--- src/rtl/vc_iter_muldiv.sv ---
// rtl/vc_iter_muldiv.sv - iterative one-bit-per-cycle multiply/divide unit with val/rdy handshakes
// Shift-add multiply and restoring divide share one accumulator and two shift registers.
module vc_iter_muldiv #(
    parameter int p_nbits = 32
) (
    input  logic               clk,
    input  logic               reset,
    input  logic               req_val,
    output logic               req_rdy,
    input  logic [2:0]         req_op,
    input  logic [p_nbits-1:0] req_a,
    input  logic [p_nbits-1:0] req_b,
    output logic               resp_val,
    input  logic               resp_rdy,
    output logic [p_nbits-1:0] resp_result
);

    localparam int N  = p_nbits;
    localparam int CW = (N > 2) ? $clog2(N) : 1;
    localparam logic [CW-1:0] LAST = CW'(N - 1);

    localparam logic [1:0] S_IDLE = 2'd0;
    localparam logic [1:0] S_CALC = 2'd1;
    localparam logic [1:0] S_DONE = 2'd2;

    localparam logic [2:0] OP_MUL  = 3'd0;
    localparam logic [2:0] OP_DIV  = 3'd1;
    localparam logic [2:0] OP_DIVU = 3'd2;
    localparam logic [2:0] OP_REM  = 3'd3;
    localparam logic [2:0] OP_REMU = 3'd4;

    logic [1:0]    state_q, state_d;
    logic [CW-1:0] cnt_q, cnt_d;
    logic [2:0]    op_q, op_d;
    logic [N-1:0]  acc_q, acc_d;
    logic [N-1:0]  x_q, x_d;
    logic [N-1:0]  y_q, y_d;
    logic [N-1:0]  a_q, a_d;
    logic          b_neg_q, b_neg_d;
    logic          b_zero_q, b_zero_d;
    logic [N-1:0]  result_q, result_d;

    logic          req_signed;
    logic [N-1:0]  a_abs, b_abs;
    logic          is_div;
    logic [N-1:0]  mul_sum;
    logic [N:0]    rem_sh, trial;
    logic [N-1:0]  div_acc, div_x;
    logic [N-1:0]  final_res;

    always_comb begin
        req_signed = (req_op == OP_DIV) || (req_op == OP_REM);
        a_abs      = (req_signed && req_a[N-1]) ? -req_a : req_a;
        b_abs      = (req_signed && req_b[N-1]) ? -req_b : req_b;
        is_div     = (op_q == OP_DIV) || (op_q == OP_DIVU) || (op_q == OP_REM) || (op_q == OP_REMU);

        mul_sum = acc_q + (y_q[0] ? x_q : '0);
        // Restoring step: the N+1-bit trial borrow decides the quotient bit.
        rem_sh  = {acc_q, x_q[N-1]};
        trial   = rem_sh - {1'b0, y_q};
        div_acc = trial[N] ? rem_sh[N-1:0] : trial[N-1:0];
        div_x   = {x_q[N-2:0], ~trial[N]};

        case (op_q)
            OP_MUL:  final_res = mul_sum;
            OP_DIVU: final_res = div_x;
            OP_REMU: final_res = div_acc;
            OP_DIV:  final_res = b_zero_q ? '1 :
                                 ((a_q[N-1] ^ b_neg_q) ? -div_x : div_x);
            OP_REM:  final_res = b_zero_q ? a_q :
                                 (a_q[N-1] ? -div_acc : div_acc);
            default: final_res = '0;
        endcase
    end

    always_comb begin
        state_d  = state_q;
        cnt_d    = cnt_q;
        op_d     = op_q;
        acc_d    = acc_q;
        x_d      = x_q;
        y_d      = y_q;
        a_d      = a_q;
        b_neg_d  = b_neg_q;
        b_zero_d = b_zero_q;
        result_d = result_q;

        case (state_q)
            S_IDLE: begin
                if (req_val) begin
                    op_d     = req_op;
                    a_d      = req_a;
                    b_neg_d  = req_signed & req_b[N-1];
                    b_zero_d = (req_b == '0);
                    acc_d    = '0;
                    x_d      = a_abs;
                    y_d      = b_abs;
                    cnt_d    = '0;
                    state_d  = S_CALC;
                end
            end
            S_CALC: begin
                if (is_div) begin
                    acc_d = div_acc;
                    x_d   = div_x;
                end else begin
                    acc_d = mul_sum;
                    x_d   = x_q << 1;
                    y_d   = y_q >> 1;
                end
                cnt_d = cnt_q + CW'(1);
                if (cnt_q == LAST) begin
                    cnt_d    = '0;
                    result_d = final_res;
                    state_d  = S_DONE;
                end
            end
            S_DONE: begin
                if (resp_rdy) begin
                    state_d = S_IDLE;
                end
            end
            default: state_d = S_IDLE;
        endcase
    end

    always_ff @(posedge clk or negedge reset) begin
        if (!reset) begin
            state_q  <= S_IDLE;
            cnt_q    <= '0;
            op_q     <= OP_MUL;
            acc_q    <= '0;
            x_q      <= '0;
            y_q      <= '0;
            a_q      <= '0;
            b_neg_q  <= 1'b0;
            b_zero_q <= 1'b0;
            result_q <= '0;
        end else begin
            state_q  <= state_d;
            cnt_q    <= cnt_d;
            op_q     <= op_d;
            acc_q    <= acc_d;
            x_q      <= x_d;
            y_q      <= y_d;
            a_q      <= a_d;
            b_neg_q  <= b_neg_d;
            b_zero_q <= b_zero_d;
            result_q <= result_d;
        end
    end

    assign req_rdy     = (state_q == S_IDLE);
    assign resp_val    = (state_q == S_DONE);
    assign resp_result = result_q;

endmodule

--- config.mk ---
export PLATFORM = asap7
export DESIGN_NAME = vc_iter_muldiv
export DESIGN_NICKNAME = d
export VERILOG_FILES = /design/src/rtl/vc_iter_muldiv.sv
export SDC_FILE = /design/constraint.sdc
export NUM_CORES = 1
export LEC_CHECK = 0
export BUFFER_PORTS_ARGS = -buffer_cell BUFx2_ASAP7_75t_R
export CAP_MARGIN = 0
export CORE_ASPECT_RATIO = 0.8
export CORE_UTILIZATION = 35
export CORNER = TC
export DETAILED_ROUTE_END_ITERATION = 16
export GPL_TIMING_DRIVEN = 0
export PLACE_DENSITY_LB_ADDON = 0.1
export SETUP_SLACK_MARGIN = 40.0
export SLEW_MARGIN = 20
export SYNTH_ARGS = -nofsm -noshare
export SYNTH_HDL_FRONTEND = slang
export SYNTH_SLANG_ARGS = --single-unit
--- constraint.sdc ---
# times in ps, capacitances in fF
create_clock -name clk -period 795 [get_ports clk]
set_input_delay 79.5 -clock clk [delete_from_list [all_inputs] [get_ports clk]]
set_output_delay 79.5 -clock clk [all_outputs]
set_load 5 [all_outputs]
==> qor.txt, run 1 <==
status: finished clean
Fin. Hold Viols: 0
commonest non-fill, non-tap cell in the layout: BUFx2
CP Capture Type: flip-flop
DR vias: 24130
Yosys warning count: 1
Buf/Inv on CP: 7
diode count: 0
Area Growth Syn to Fin: 12.85%
max frequency: 1.356 GHz
period utilization: 92.74%
M2 WL: 4182 um
clock transition at the registers of the reported paths: 15 ps
Top Family by Delay on Critical Path: simple AND/OR/NAND/NOR gates
RD Place Congestion: 0.6446
Routed WL: 9850 um
DR WL/cell: 3.552 um
distinct cell type count after synthesis: 42
Worst Path Arrival: 812 ps
GRT Residual Overflow: 0
most frequent cells in the layout: 264 x BUFx2, 229 x AO21x1, 214 x XNOR2x2, 172 x DFFASRHQNx1, 172 x TIEHIx1
Netlist Area Pre-Place: 275.2 um^2
Post-route DRC: 0
layout cell share with drive strength beyond 1: 42.88%
Max-slew headroom: 52.20%
IO Port Bufs: 104
DPL Wire Length: 8033 um
Worst Path Max Fanout: 11
Crit Path Class: reg -> reg
die area: 903.1 um^2
max cap viols: 0
register area share after synthesis: 23.69%
die extent in y: 27.08 um
H-tree depth: 4
worst path cell trace: BUFx6f, BUFx12f, BUFx12f, INVx8, AND2x2, FAx1, MAJx2, OA21x2, AO21x2, AND4x1, BUFx6f, OAI21x1, BUFx6f, AND4x1, OR4x1, AND4x1, AND4x1, BUFx6f, AND5x1, OR3x1, AND5x1, AOI211x1
Place WS: -89.55 ps
Setup WS post-layout: 57.75 ps
CP max stage cell: DFFASRHQNx1
CTS sink cnt: 172
final net count: 2601
vias in the first global route: 20310
Final Util: 39.92%
post-route ant nets: 0
CTS Buffer Depth: 2
Top-Level Pins: 105
CTS buffer count: 17
crit path time final: 737.3 ps
post-route insts no fill: 2773
mean post-synth cell area: 0.1250 um^2
largest net degree at the start of global routing: 54
Hold Crit Class: in -> async
Mapped Cells: 2202
TritonCTS clock tree: done
M4 WL: 1062 um
drt pass-1 iters: 4
DR vias/cell: 8.703
M3 Routed Length: 4461 um
GRT Util Overall: 12.77%
RSZ-0062 raised after global routing: no
final slew viol count: 0
core area: 778.0 um^2
first-pass GRT wire length: 13590 um
CP peak stage delay: 70 ps
Row Count: 92
Least-Margin Pin Slew: 153.0 ps
Min Hold Slack: 12.10 ps
Root Driver: BUFx8
data required time of the worst path: 869 ps
Die X: 33.35 um
placed cells: 2711
clk_skew: 8.381 ps
# setup viols final: 0
#FFs+latches synth: 172
Clock Latency Late Sink: 87 ps
crit start category: flip-flop
Starting DRT DRC Count: 645
Starting Density: 35.37%
==> sequential cells by signal, summed over array words and instances, names as in the netlist <==
register and count:
a_q 32, acc_q 32, resp_result 32, x_q 32, y_q 32, cnt_q 5
op_q 3, state_q 2, b_neg_q 1, b_zero_q 1
==> metal layers <==
metal	GRT usage, %	up-vias	part of all wire (%)
M1	-	8300	-
M6	0	0	0
M4	4.014	148	11
M7	0	-	0
M5	1.620	0	1.5
M3	24.01	1675	45
M2	32.72	14010	42
==> stage by stage <==
step | setup TNS, ps | instance area, um^2
floorplan | 0 | 282.7
global placement | -1310 | 297.1
detailed placement | -1486 | 298.5
CTS | 0 | 307.9
global route | 0 | 310.6
finish | 0 | 310.6
==> cell type report <==
cell class / instances / area, um^2
clock buffers: 19 / 5.686
well taps: 231 / 6.736
plain buffers: 182 / 14.74
fillers: 4138 / 467.4
inverters: 142 / 6.313
clock inverters: 13 / 1.910
tie cells: 172 / 7.523
repair buffers: 137 / 11.61
multi-input cells: 1705 / 190.8
flip-flops and latches: 172 / 65.20
==> logic make-up after synthesis <==
| family | Yosys count | share of synthesized area, % |
|---|---|---|
| AO/OA/AOI/OAI | 710 | 29.44 |
| buffers and inverters | 324 | 7.094 |
| XOR/XNOR | 246 | 14.34 |
| flip-flops | 172 | 23.69 |
| adder cells (fa/ha/maj) | 37 | 1.791 |
| other | 1 | 0.01589 |
| AND/OR/NAND/NOR | 712 | 23.63 |
==> worst register-to-register path, delay by kind of cell, from the launching register on <==
family / cells / stage delay [ps]
AOI/OAI and AO/OA: 4 / 105
buffers and inverters: 7 / 169
adders and majority gates: 2 / 66
DFF: 1 / 70
and+or+nand+nor: 9 / 316
==> final timing paths <==
check                          startpoint              end  slack, ps  cells after the start
min reg2reg                resp_result[2]   resp_result[2]         58                      1
max reg2reg                        y_q[0]  resp_result[26]         58                     22
min                                 reset          a_q[26]         12                      2
min in group clk                 req_a[8]           a_q[8]         18                      2
max in group asynchronous           reset           x_q[5]        636                      4
max                                y_q[0]  resp_result[26]         58                     22
==> Yosys cell counts <==
library cell	instances	share of area [%]
XNOR2x2	214	12
OAI22x1	11	0.58
OA21x2	120	4.5
OA222x2	2	0.13
NAND3x1	8	0.47
AOI221x1	5	0.37
XOR2x2	31	1.8
AND4x1	46	1.7
AO211x2	2	0.17
OA31x2	6	0.48
NAND2x1	119	3.8
AO31x2	12	1.0
OA221x2	1	0.085
OA211x2	83	3.5
XNOR2x1	1	0.064
AND5x1	14	0.59
DFFASRHQNx1	172	24
BUFx2	179	4.7
AND3x1	82	2.6
OAI21x1	58	2.5
NOR2x1	102	3.2
NOR3x1	6	0.35
AO32x1	39	1.7
OA22x2	13	0.69
TIEHIx1	1	0.016
MAJx2	36	1.7
AO221x1	45	2.4
AO222x2	4	0.25
FAx1	1	0.074
OR2x2	67	2.1
AND2x2	136	4.3
OR3x1	96	3.1
AOI211x1	10	0.64
BUFx3	3	0.095
OR5x1	8	0.34
AO21x1	232	7.4
OR4x1	28	1.0
AO22x1	16	0.76
INVx1	142	2.3
OA33x2	1	0.053
AOI22x1	24	1.3
AOI21x1	26	1.1
==> what timing repair did <==
action | in CTS | in global routing
endpoints found under the setup margin | 42 | 20
resized for setup | 34 | 29
endpoints found under the hold margin | 31 | 0
hold buffers | 1 | 0
gates cloned | 1 | 1
setup buffers | 9 | 18
pin swaps | 8 | 12
Power of run 1 is not shown: default switching activity piles up to over one toggle a cycle in this logic, so the estimate is an artifact.
==> run 2: changes to the inputs <==
CTS_BUF_LIST = BUFx2_ASAP7_75t_R BUFx4_ASAP7_75t_R BUFx8_ASAP7_75t_R   (was default)
==> run 2 against run 1 <==
Die area did not move. Non-clock buffer count fell by 2. Sequential share of layout area grew 0.19 points. Wire length is essentially flat. Global-route usage is essentially flat. Design area decreased by 0.90%. First-iteration DRC count is 3.9% higher. Worst setup slack lost 7.2 ps. Core utilization fell by 0.36 points. Fmax down 0.96%.
==> qor.txt, run 2 (same netlist as run 1, synthesis figures left out) <==
final net count: 2599 (-0.077%)
RSZ-0062 raised after global routing: yes
Row Count: 92 (unchanged)
crit path time final: 744.4 ps (+7.164 ps)
Max-slew headroom: 51.46% (-0.73 points)
die area: 903.1 um^2 (unchanged)
CP max stage cell: DFFASRHQNx1
GRT Residual Overflow: 0 (unchanged)
crit path from: y_q[0]
max cap viols: 0 (unchanged)
CP Capture Type: flip-flop
Worst Path Max Fanout: 11 (unchanged)
number of fill cells: 4150 (+0.29%)
drt pass-1 iters: 5 (+1)
CTS Buffer Depth: 2 (unchanged)
Least-Margin Pin Slew: 155.3 ps (+2.351 ps)
Routed WL: 9859 um (about the same)
Crit Reg-Reg Startpoint: y_q[0]
DR vias: 24220 (+0.37%)
clock transition at the registers of the reported paths: 20 ps (+5 ps)
Final Util: 39.56% (-0.36 points)
TritonCTS clock tree: done
Starting DRT DRC Count: 670 (+3.9%)
largest net degree at the start of global routing: 54 (unchanged)
diode count: 0 (unchanged)
CTS buffer count: 17 (unchanged)
Top-Level Pins: 105 (unchanged)
Hold Crit Class: in -> async
RD Place Congestion: 0.6446 (unchanged)
most frequent cells in the layout: 265 x BUFx2, 229 x AO21x1, 214 x XNOR2x2, 172 x DFFASRHQNx1, 172 x TIEHIx1
Die X: 33.35 um (unchanged)
max frequency: 1.343 GHz (-0.96%)
area taken by multi-input logic gates: 190.8 um^2 (unchanged)
DPL Wire Length: 8033 um (unchanged)
clk_skew: 6.905 ps (-1.476 ps)
first-pass GRT wire length: 13600 um (about the same)
Worst Path Arrival: 797 ps (-15 ps)
CP peak stage delay: 71 ps (+2 ps)
period utilization: 93.64% (+0.90 points)
Root Driver: BUFx8
layout cell share with drive strength beyond 1: 42.83% (-0.045 points)
Total Neg Setup Slack: 0 ps (unchanged)
die extent in y: 27.08 um (unchanged)
register area: 65.20 um^2 (unchanged)
Min Hold Slack: 22.92 ps (+10.82 ps)
GRT Util Overall: 12.78% (about the same)
vias in the first global route: 20320 (+0.054%)
# setup viols final: 0 (unchanged)
Worst path most repeated cell: BUFx6f
post-route ant nets: 0 (unchanged)
status: finished clean
Fin. Hold Viols: 0 (unchanged)
Crit Path Class: reg -> reg
IO Port Bufs: 104 (unchanged)
Post-route DRC: 0 (unchanged)
H-tree depth: 4 (unchanged)
final slew viol count: 0 (unchanged)
Starting Density: 35.37% (unchanged)
core area: 778.0 um^2 (unchanged)
CTS sink cnt: 172 (unchanged)
DR vias/cell: 8.742 (+0.45%)
DR WL/cell: 3.558 um (+0.16%)
worst path cell trace: BUFx6f, BUFx6f, BUFx12f, INVx8, AND2x2, FAx1, MAJx2, OA21x2, AO21x2, AND4x1, BUFx6f, OA21x2, OR3x2, BUFx6f, NAND2x2, OA21x2, AND5x2, AND4x1, BUFx6f, AO21x1, XNOR2x2, OAI21x1
commonest non-fill, non-tap cell in the layout: BUFx2
Area Growth Syn to Fin: 11.84%
crit start category: flip-flop
Clock Latency Late Sink: 75 ps (-12 ps)
data required time of the worst path: 847 ps (-22 ps)
run 2: stage by stage:
stage,worst slack [ps],cell area [um^2],std cells
after floorplan,42.01,282.7,2373
after global placement,-84.92,297.1,2708
after detailed placement,-89.55,298.5,2711
after CTS,40.16,305.3,2753
after global routing,37.82,307.8,2771
final,50.59,307.8,2771
run 2: worst paths after layout:
check,to,slack (ps),depth (start not counted)
setup / recovery,resp_result[23],51,22
hold / removal,a_q[26],23,2
setup reg to reg,resp_result[23],51,22
hold reg to reg,resp_result[30],58,1
max in group asynchronous,acc_q[0],627,4
min in group clk,op_q[1],28,2
run 2: repair_timing:
action,4_1_cts,5_1_grt
endpoints found under the setup margin,42,18
gates resized for setup,33,28
gates cloned,1,1
setup buffers,8,17
pin swaps,8,12
hold endpoints to repair,1,0
hold buffers,1,0
run 2: area by class of cell:
cell class,instances,area share [%]
plain buffers,182,4.747
clock buffers,18,1.023
clock inverters,14,0.6395
inverters,142,2.051
multi-input cells,1705,62.01
flip-flops and latches,172,21.19
well taps,231,2.189
tie cells,172,2.444
repair buffers,135,3.714
run 2: critical path, delay by kind of cell, from the launching register on:
family | cells | cell delay (ps)
flip-flops | 1 | 71
adder cells (fa/ha/maj) | 2 | 65
AND/OR/NAND/NOR | 6 | 202
AO/OA/AOI/OAI | 6 | 166
buffers and inverters | 7 | 157
XOR/XNOR | 1 | 37
run 2: layer usage:
| layer | part of all wire [%] | routed length (um) | GRT usage, % | up-vias |
|---|---|---|---|---|
| M5 | 1.6 | 159 | 1.647 | 4 |
| M3 | 45 | 4431 | 23.98 | 1790 |
| M1 | - | - | - | 8296 |
| M6 | 0.010 | 1 | 0 | 0 |
| M7 | 0 | 0 | 0 | - |
| M2 | 42 | 4182 | 32.75 | 13970 |
| M4 | 11 | 1083 | 4.031 | 163 |
Power of run 2 is left out for the same reason.
==> run 3: changes to the inputs <==
ABC_AREA = 1   (was default)
SKIP_LAST_GASP = 1   (was default)
==> run 3 against run 2 <==
Critical path depth increased by 2. Global-route usage is 0.49 points lower. Hold slack got worse by 15 ps. Register-to-register slack gained 15 ps. Via count grew 2.3%. Area after synthesis grew 5.8%. Worst setup slack better by 15 ps. Sequential share of layout area shrank 0.71 points. Cell count is 10% higher. Core utilization is 0.98 points lower. First-iteration DRC count decreased by 14%. Synthesized cell count up 14%. Critical path type unchanged.
==> qor.txt, run 3 <==
final slew viol count: 0 (unchanged)
Die X: 34.24 um (+2.7%)
#FFs+latches synth: 172 (unchanged)
Worst Path Arrival: 781 ps (-16 ps)
synth cell count leaders: 329 x NOR2x1, 307 x AO21x1, 298 x INVx1
Mapped Cells: 2513 (+14%)
most frequent cells in the layout: 329 x NOR2x1, 307 x AO21x1, 298 x INVx1, 223 x AOI21x1, 216 x BUFx2
core area: 825.5 um^2 (+6.1%)
CP max stage cell: DFFASRHQNx1
data required time of the worst path: 847 ps (about the same)
Row Count: 95 (+3.3%)
Synth top area share: 22.40% (-1.3 points)
CP Capture Type: flip-flop
IO Port Bufs: 104 (unchanged)
M2 WL: 4305 um (+2.9%)
RSZ-0062 raised after global routing: no
Crit Path Class: reg -> reg
Yosys warning count: 1 (unchanged)
final net count: 2881 (+11%)
die area: 951.5 um^2 (+5.4%)
Async S/R FF share, synth: 100.0% (unchanged)
CTS resizes: 0 (-100%)
Starting Density: 35.25% (-0.12 points)
Worst Path Max Fanout: 10 (-1)
post-route ant nets: 0 (unchanged)
crit path time final: 729.0 ps (-15.45 ps)
Total Neg Setup Slack: 0 ps (unchanged)
first-pass GRT wire length: 13830 um (+1.7%)
GRT Residual Overflow: 0 (unchanged)
crit start category: flip-flop
Clock Latency Late Sink: 74 ps (about the same)
max frequency: 1.372 GHz (+2.1%)
largest area contributor in the netlist: DFFASRHQNx1
Post-route DRC: 0 (unchanged)
Root Driver: BUFx8
Area Growth Syn to Fin: 9.439%
layout cell share with drive strength beyond 1: 23.61% (-19 points)
Synth Flop Type: DFFASRHQNx1
commonest non-fill, non-tap cell in the layout: NOR2x1
Routed WL: 9887 um (+0.28%)
DR vias/cell: 8.103 (-7.3%)
max cap viols: 0 (unchanged)
Buf/Inv on CP: 6 (-1)
postcts setup bufs: 0 (-8)
most frequent cell after synthesis: NOR2x1
Max-slew headroom: 24.75% (-27 points)
# setup viols final: 0 (unchanged)
CTS buffer count: 17 (unchanged)
crit path from: y_q[0]
vias in the first global route: 20950 (+3.1%)
Crit Reg-Reg Startpoint: y_q[0]
M4 WL: 1067 um (-1.5%)
diode count: 0 (unchanged)
distinct cell type count after synthesis: 40 (-4.8%)
period utilization: 91.69% (-1.9 points)
drt pass-1 iters: 5 (unchanged)
H-tree depth: 4 (unchanged)
DPL Wire Length: 8310 um (+3.4%)
Hold Crit Class: in -> async
RD Place Congestion: 0.6683 (+3.7%)
Least-Margin Pin Slew: 240.8 ps (+85.48 ps)
Netlist Area Pre-Place: 291.0 um^2 (+5.8%)
M3 Routed Length: 4358 um (-1.6%)
DR WL/cell: 3.232 um (-9.2%)
top cells by area, synth: DFFASRHQNx1 22%, NOR2x1 9.9%, AO21x1 9.2%
clock transition at the registers of the reported paths: 21 ps (about the same)
number of fill cells: 4504 (+8.5%)
mean post-synth cell area: 0.1158 um^2 (-7.3%)
CTS sink cnt: 172 (unchanged)
CP peak stage delay: 57 ps (-15 ps)
die extent in y: 27.79 um (+2.6%)
GRT Util Overall: 12.28% (-0.49 points)
worst path cell trace: BUFx2, BUFx3, BUFx3, NOR2x1, FAx1, INVx1, NOR2x1, OAI21x1, OAI21x1, NAND2x1, AOI21x1, OAI21x1, BUFx6f, BUFx6f, AOI21x1, AOI21x1, NOR2x2, NAND2x1, NOR2x1, NAND2x1, OA21x2, AND2x2, OAI21x1, AOI21x1
Fin. Hold Viols: 0 (unchanged)
TritonCTS clock tree: done
register area share after synthesis: 22.40% (-1.3 points)
Worst R2R Setup Slack: 66 ps (+15 ps)
Hold Buf Count CTS: 0 (-1)
CTS Buffer Depth: 2 (unchanged)
largest net degree at the start of global routing: 72 (+33%)
Top Family by Delay on Critical Path: compound AO/OA/AOI/OAI gates
clk_skew: 6.622 ps (-0.2832 ps)
status: finished clean
DR vias: 24790 (+2.3%)
register area: 65.20 um^2 (unchanged)
Starting DRT DRC Count: 579 (-14%)
Top-Level Pins: 105 (unchanged)
area taken by multi-input logic gates: 201.3 um^2 (+5.5%)
[run 3: changes by cell type after synthesis, moves of 60 or more]
cell     previous run  this run
AO21x1            232       307
AOI21x1            26       223
BUFx2             179       113
INVx1             142       298
NAND2x1           119       212
NOR2x1            102       329
OA211x2            83         3
OAI21x1            58       180
OR2x2              67         7
OR3x1              96        25
XNOR2x2           214        39
XOR2x2             31       143
[run 3: logic make-up (layout without fill, tap and decap cells)]
| kind of cell | count (synthesis) | in the layout | share of synthesized area (%) |
|---|---|---|---|
| AO/OA/AOI/OAI | 880 | 880 | 32.99 |
| flip-flops | 172 | 172 | 22.40 |
| XOR/XNOR | 184 | 184 | 10.15 |
| AND/OR/NAND/NOR | 831 | 831 | 25.88 |
| adder cells (fa/ha/maj) | 3 | 3 | 0.1603 |
| other | 1 | 172 | 0.01503 |
| buffers and inverters | 442 | 579 | 8.401 |
[run 3: final cells by class]
cell class / count / share of cell area (%)
multi-input combinational: 1898 / 63.21
clock inverter: 12 / 0.4211
sequential: 172 / 20.47
tie: 172 / 2.362
timing repair buffer: 106 / 2.687
clock buffer: 19 / 0.9796
inverter: 302 / 4.166
buffer: 140 / 3.520
tap: 238 / 2.179
[run 3: per-stage QoR]
| stage | hold WS [ps] | cell area [um^2] | util, % | instances | setup slack, ps |
|---|---|---|---|---|---|
| after global routing | 4.085 | 318.5 | 38.58 | 3059 | 44.48 |
| after detailed placement | 58.88 | 314.0 | 38.04 | 3028 | 49.07 |
| after global placement | 58.79 | 313.0 | 37.92 | 3026 | 55.81 |
| after floorplan | 56.41 | 298.5 | - | 2684 | 176.4 |
| final | 8.265 | 318.5 | 38.58 | 3059 | 66.04 |
| after CTS | 3.628 | 318.5 | 38.58 | 3059 | 49.32 |
[run 3: path summary, 6_finish.rpt]
check	to	cells past startpoint
max	resp_result[20]	24
min	y_q[3]	1
max reg2reg	resp_result[20]	24
min reg2reg	resp_result[5]	1
max in group asynchronous	a_q[27]	2
min in group clk	a_q[13]	2
[run 3: routing by layer]
layer | share of wire, % | track usage, % | vias to the layer above
M6 | 0 | 0 | 0
M5 | 1.5 | 1.597 | 2
M2 | 44 | 31.87 | 14200
M7 | 0 | 0 | -
M1 | - | - | 8764
M3 | 44 | 22.44 | 1678
M4 | 11 | 4.232 | 147
Power of run 3 is left out for the same reason.
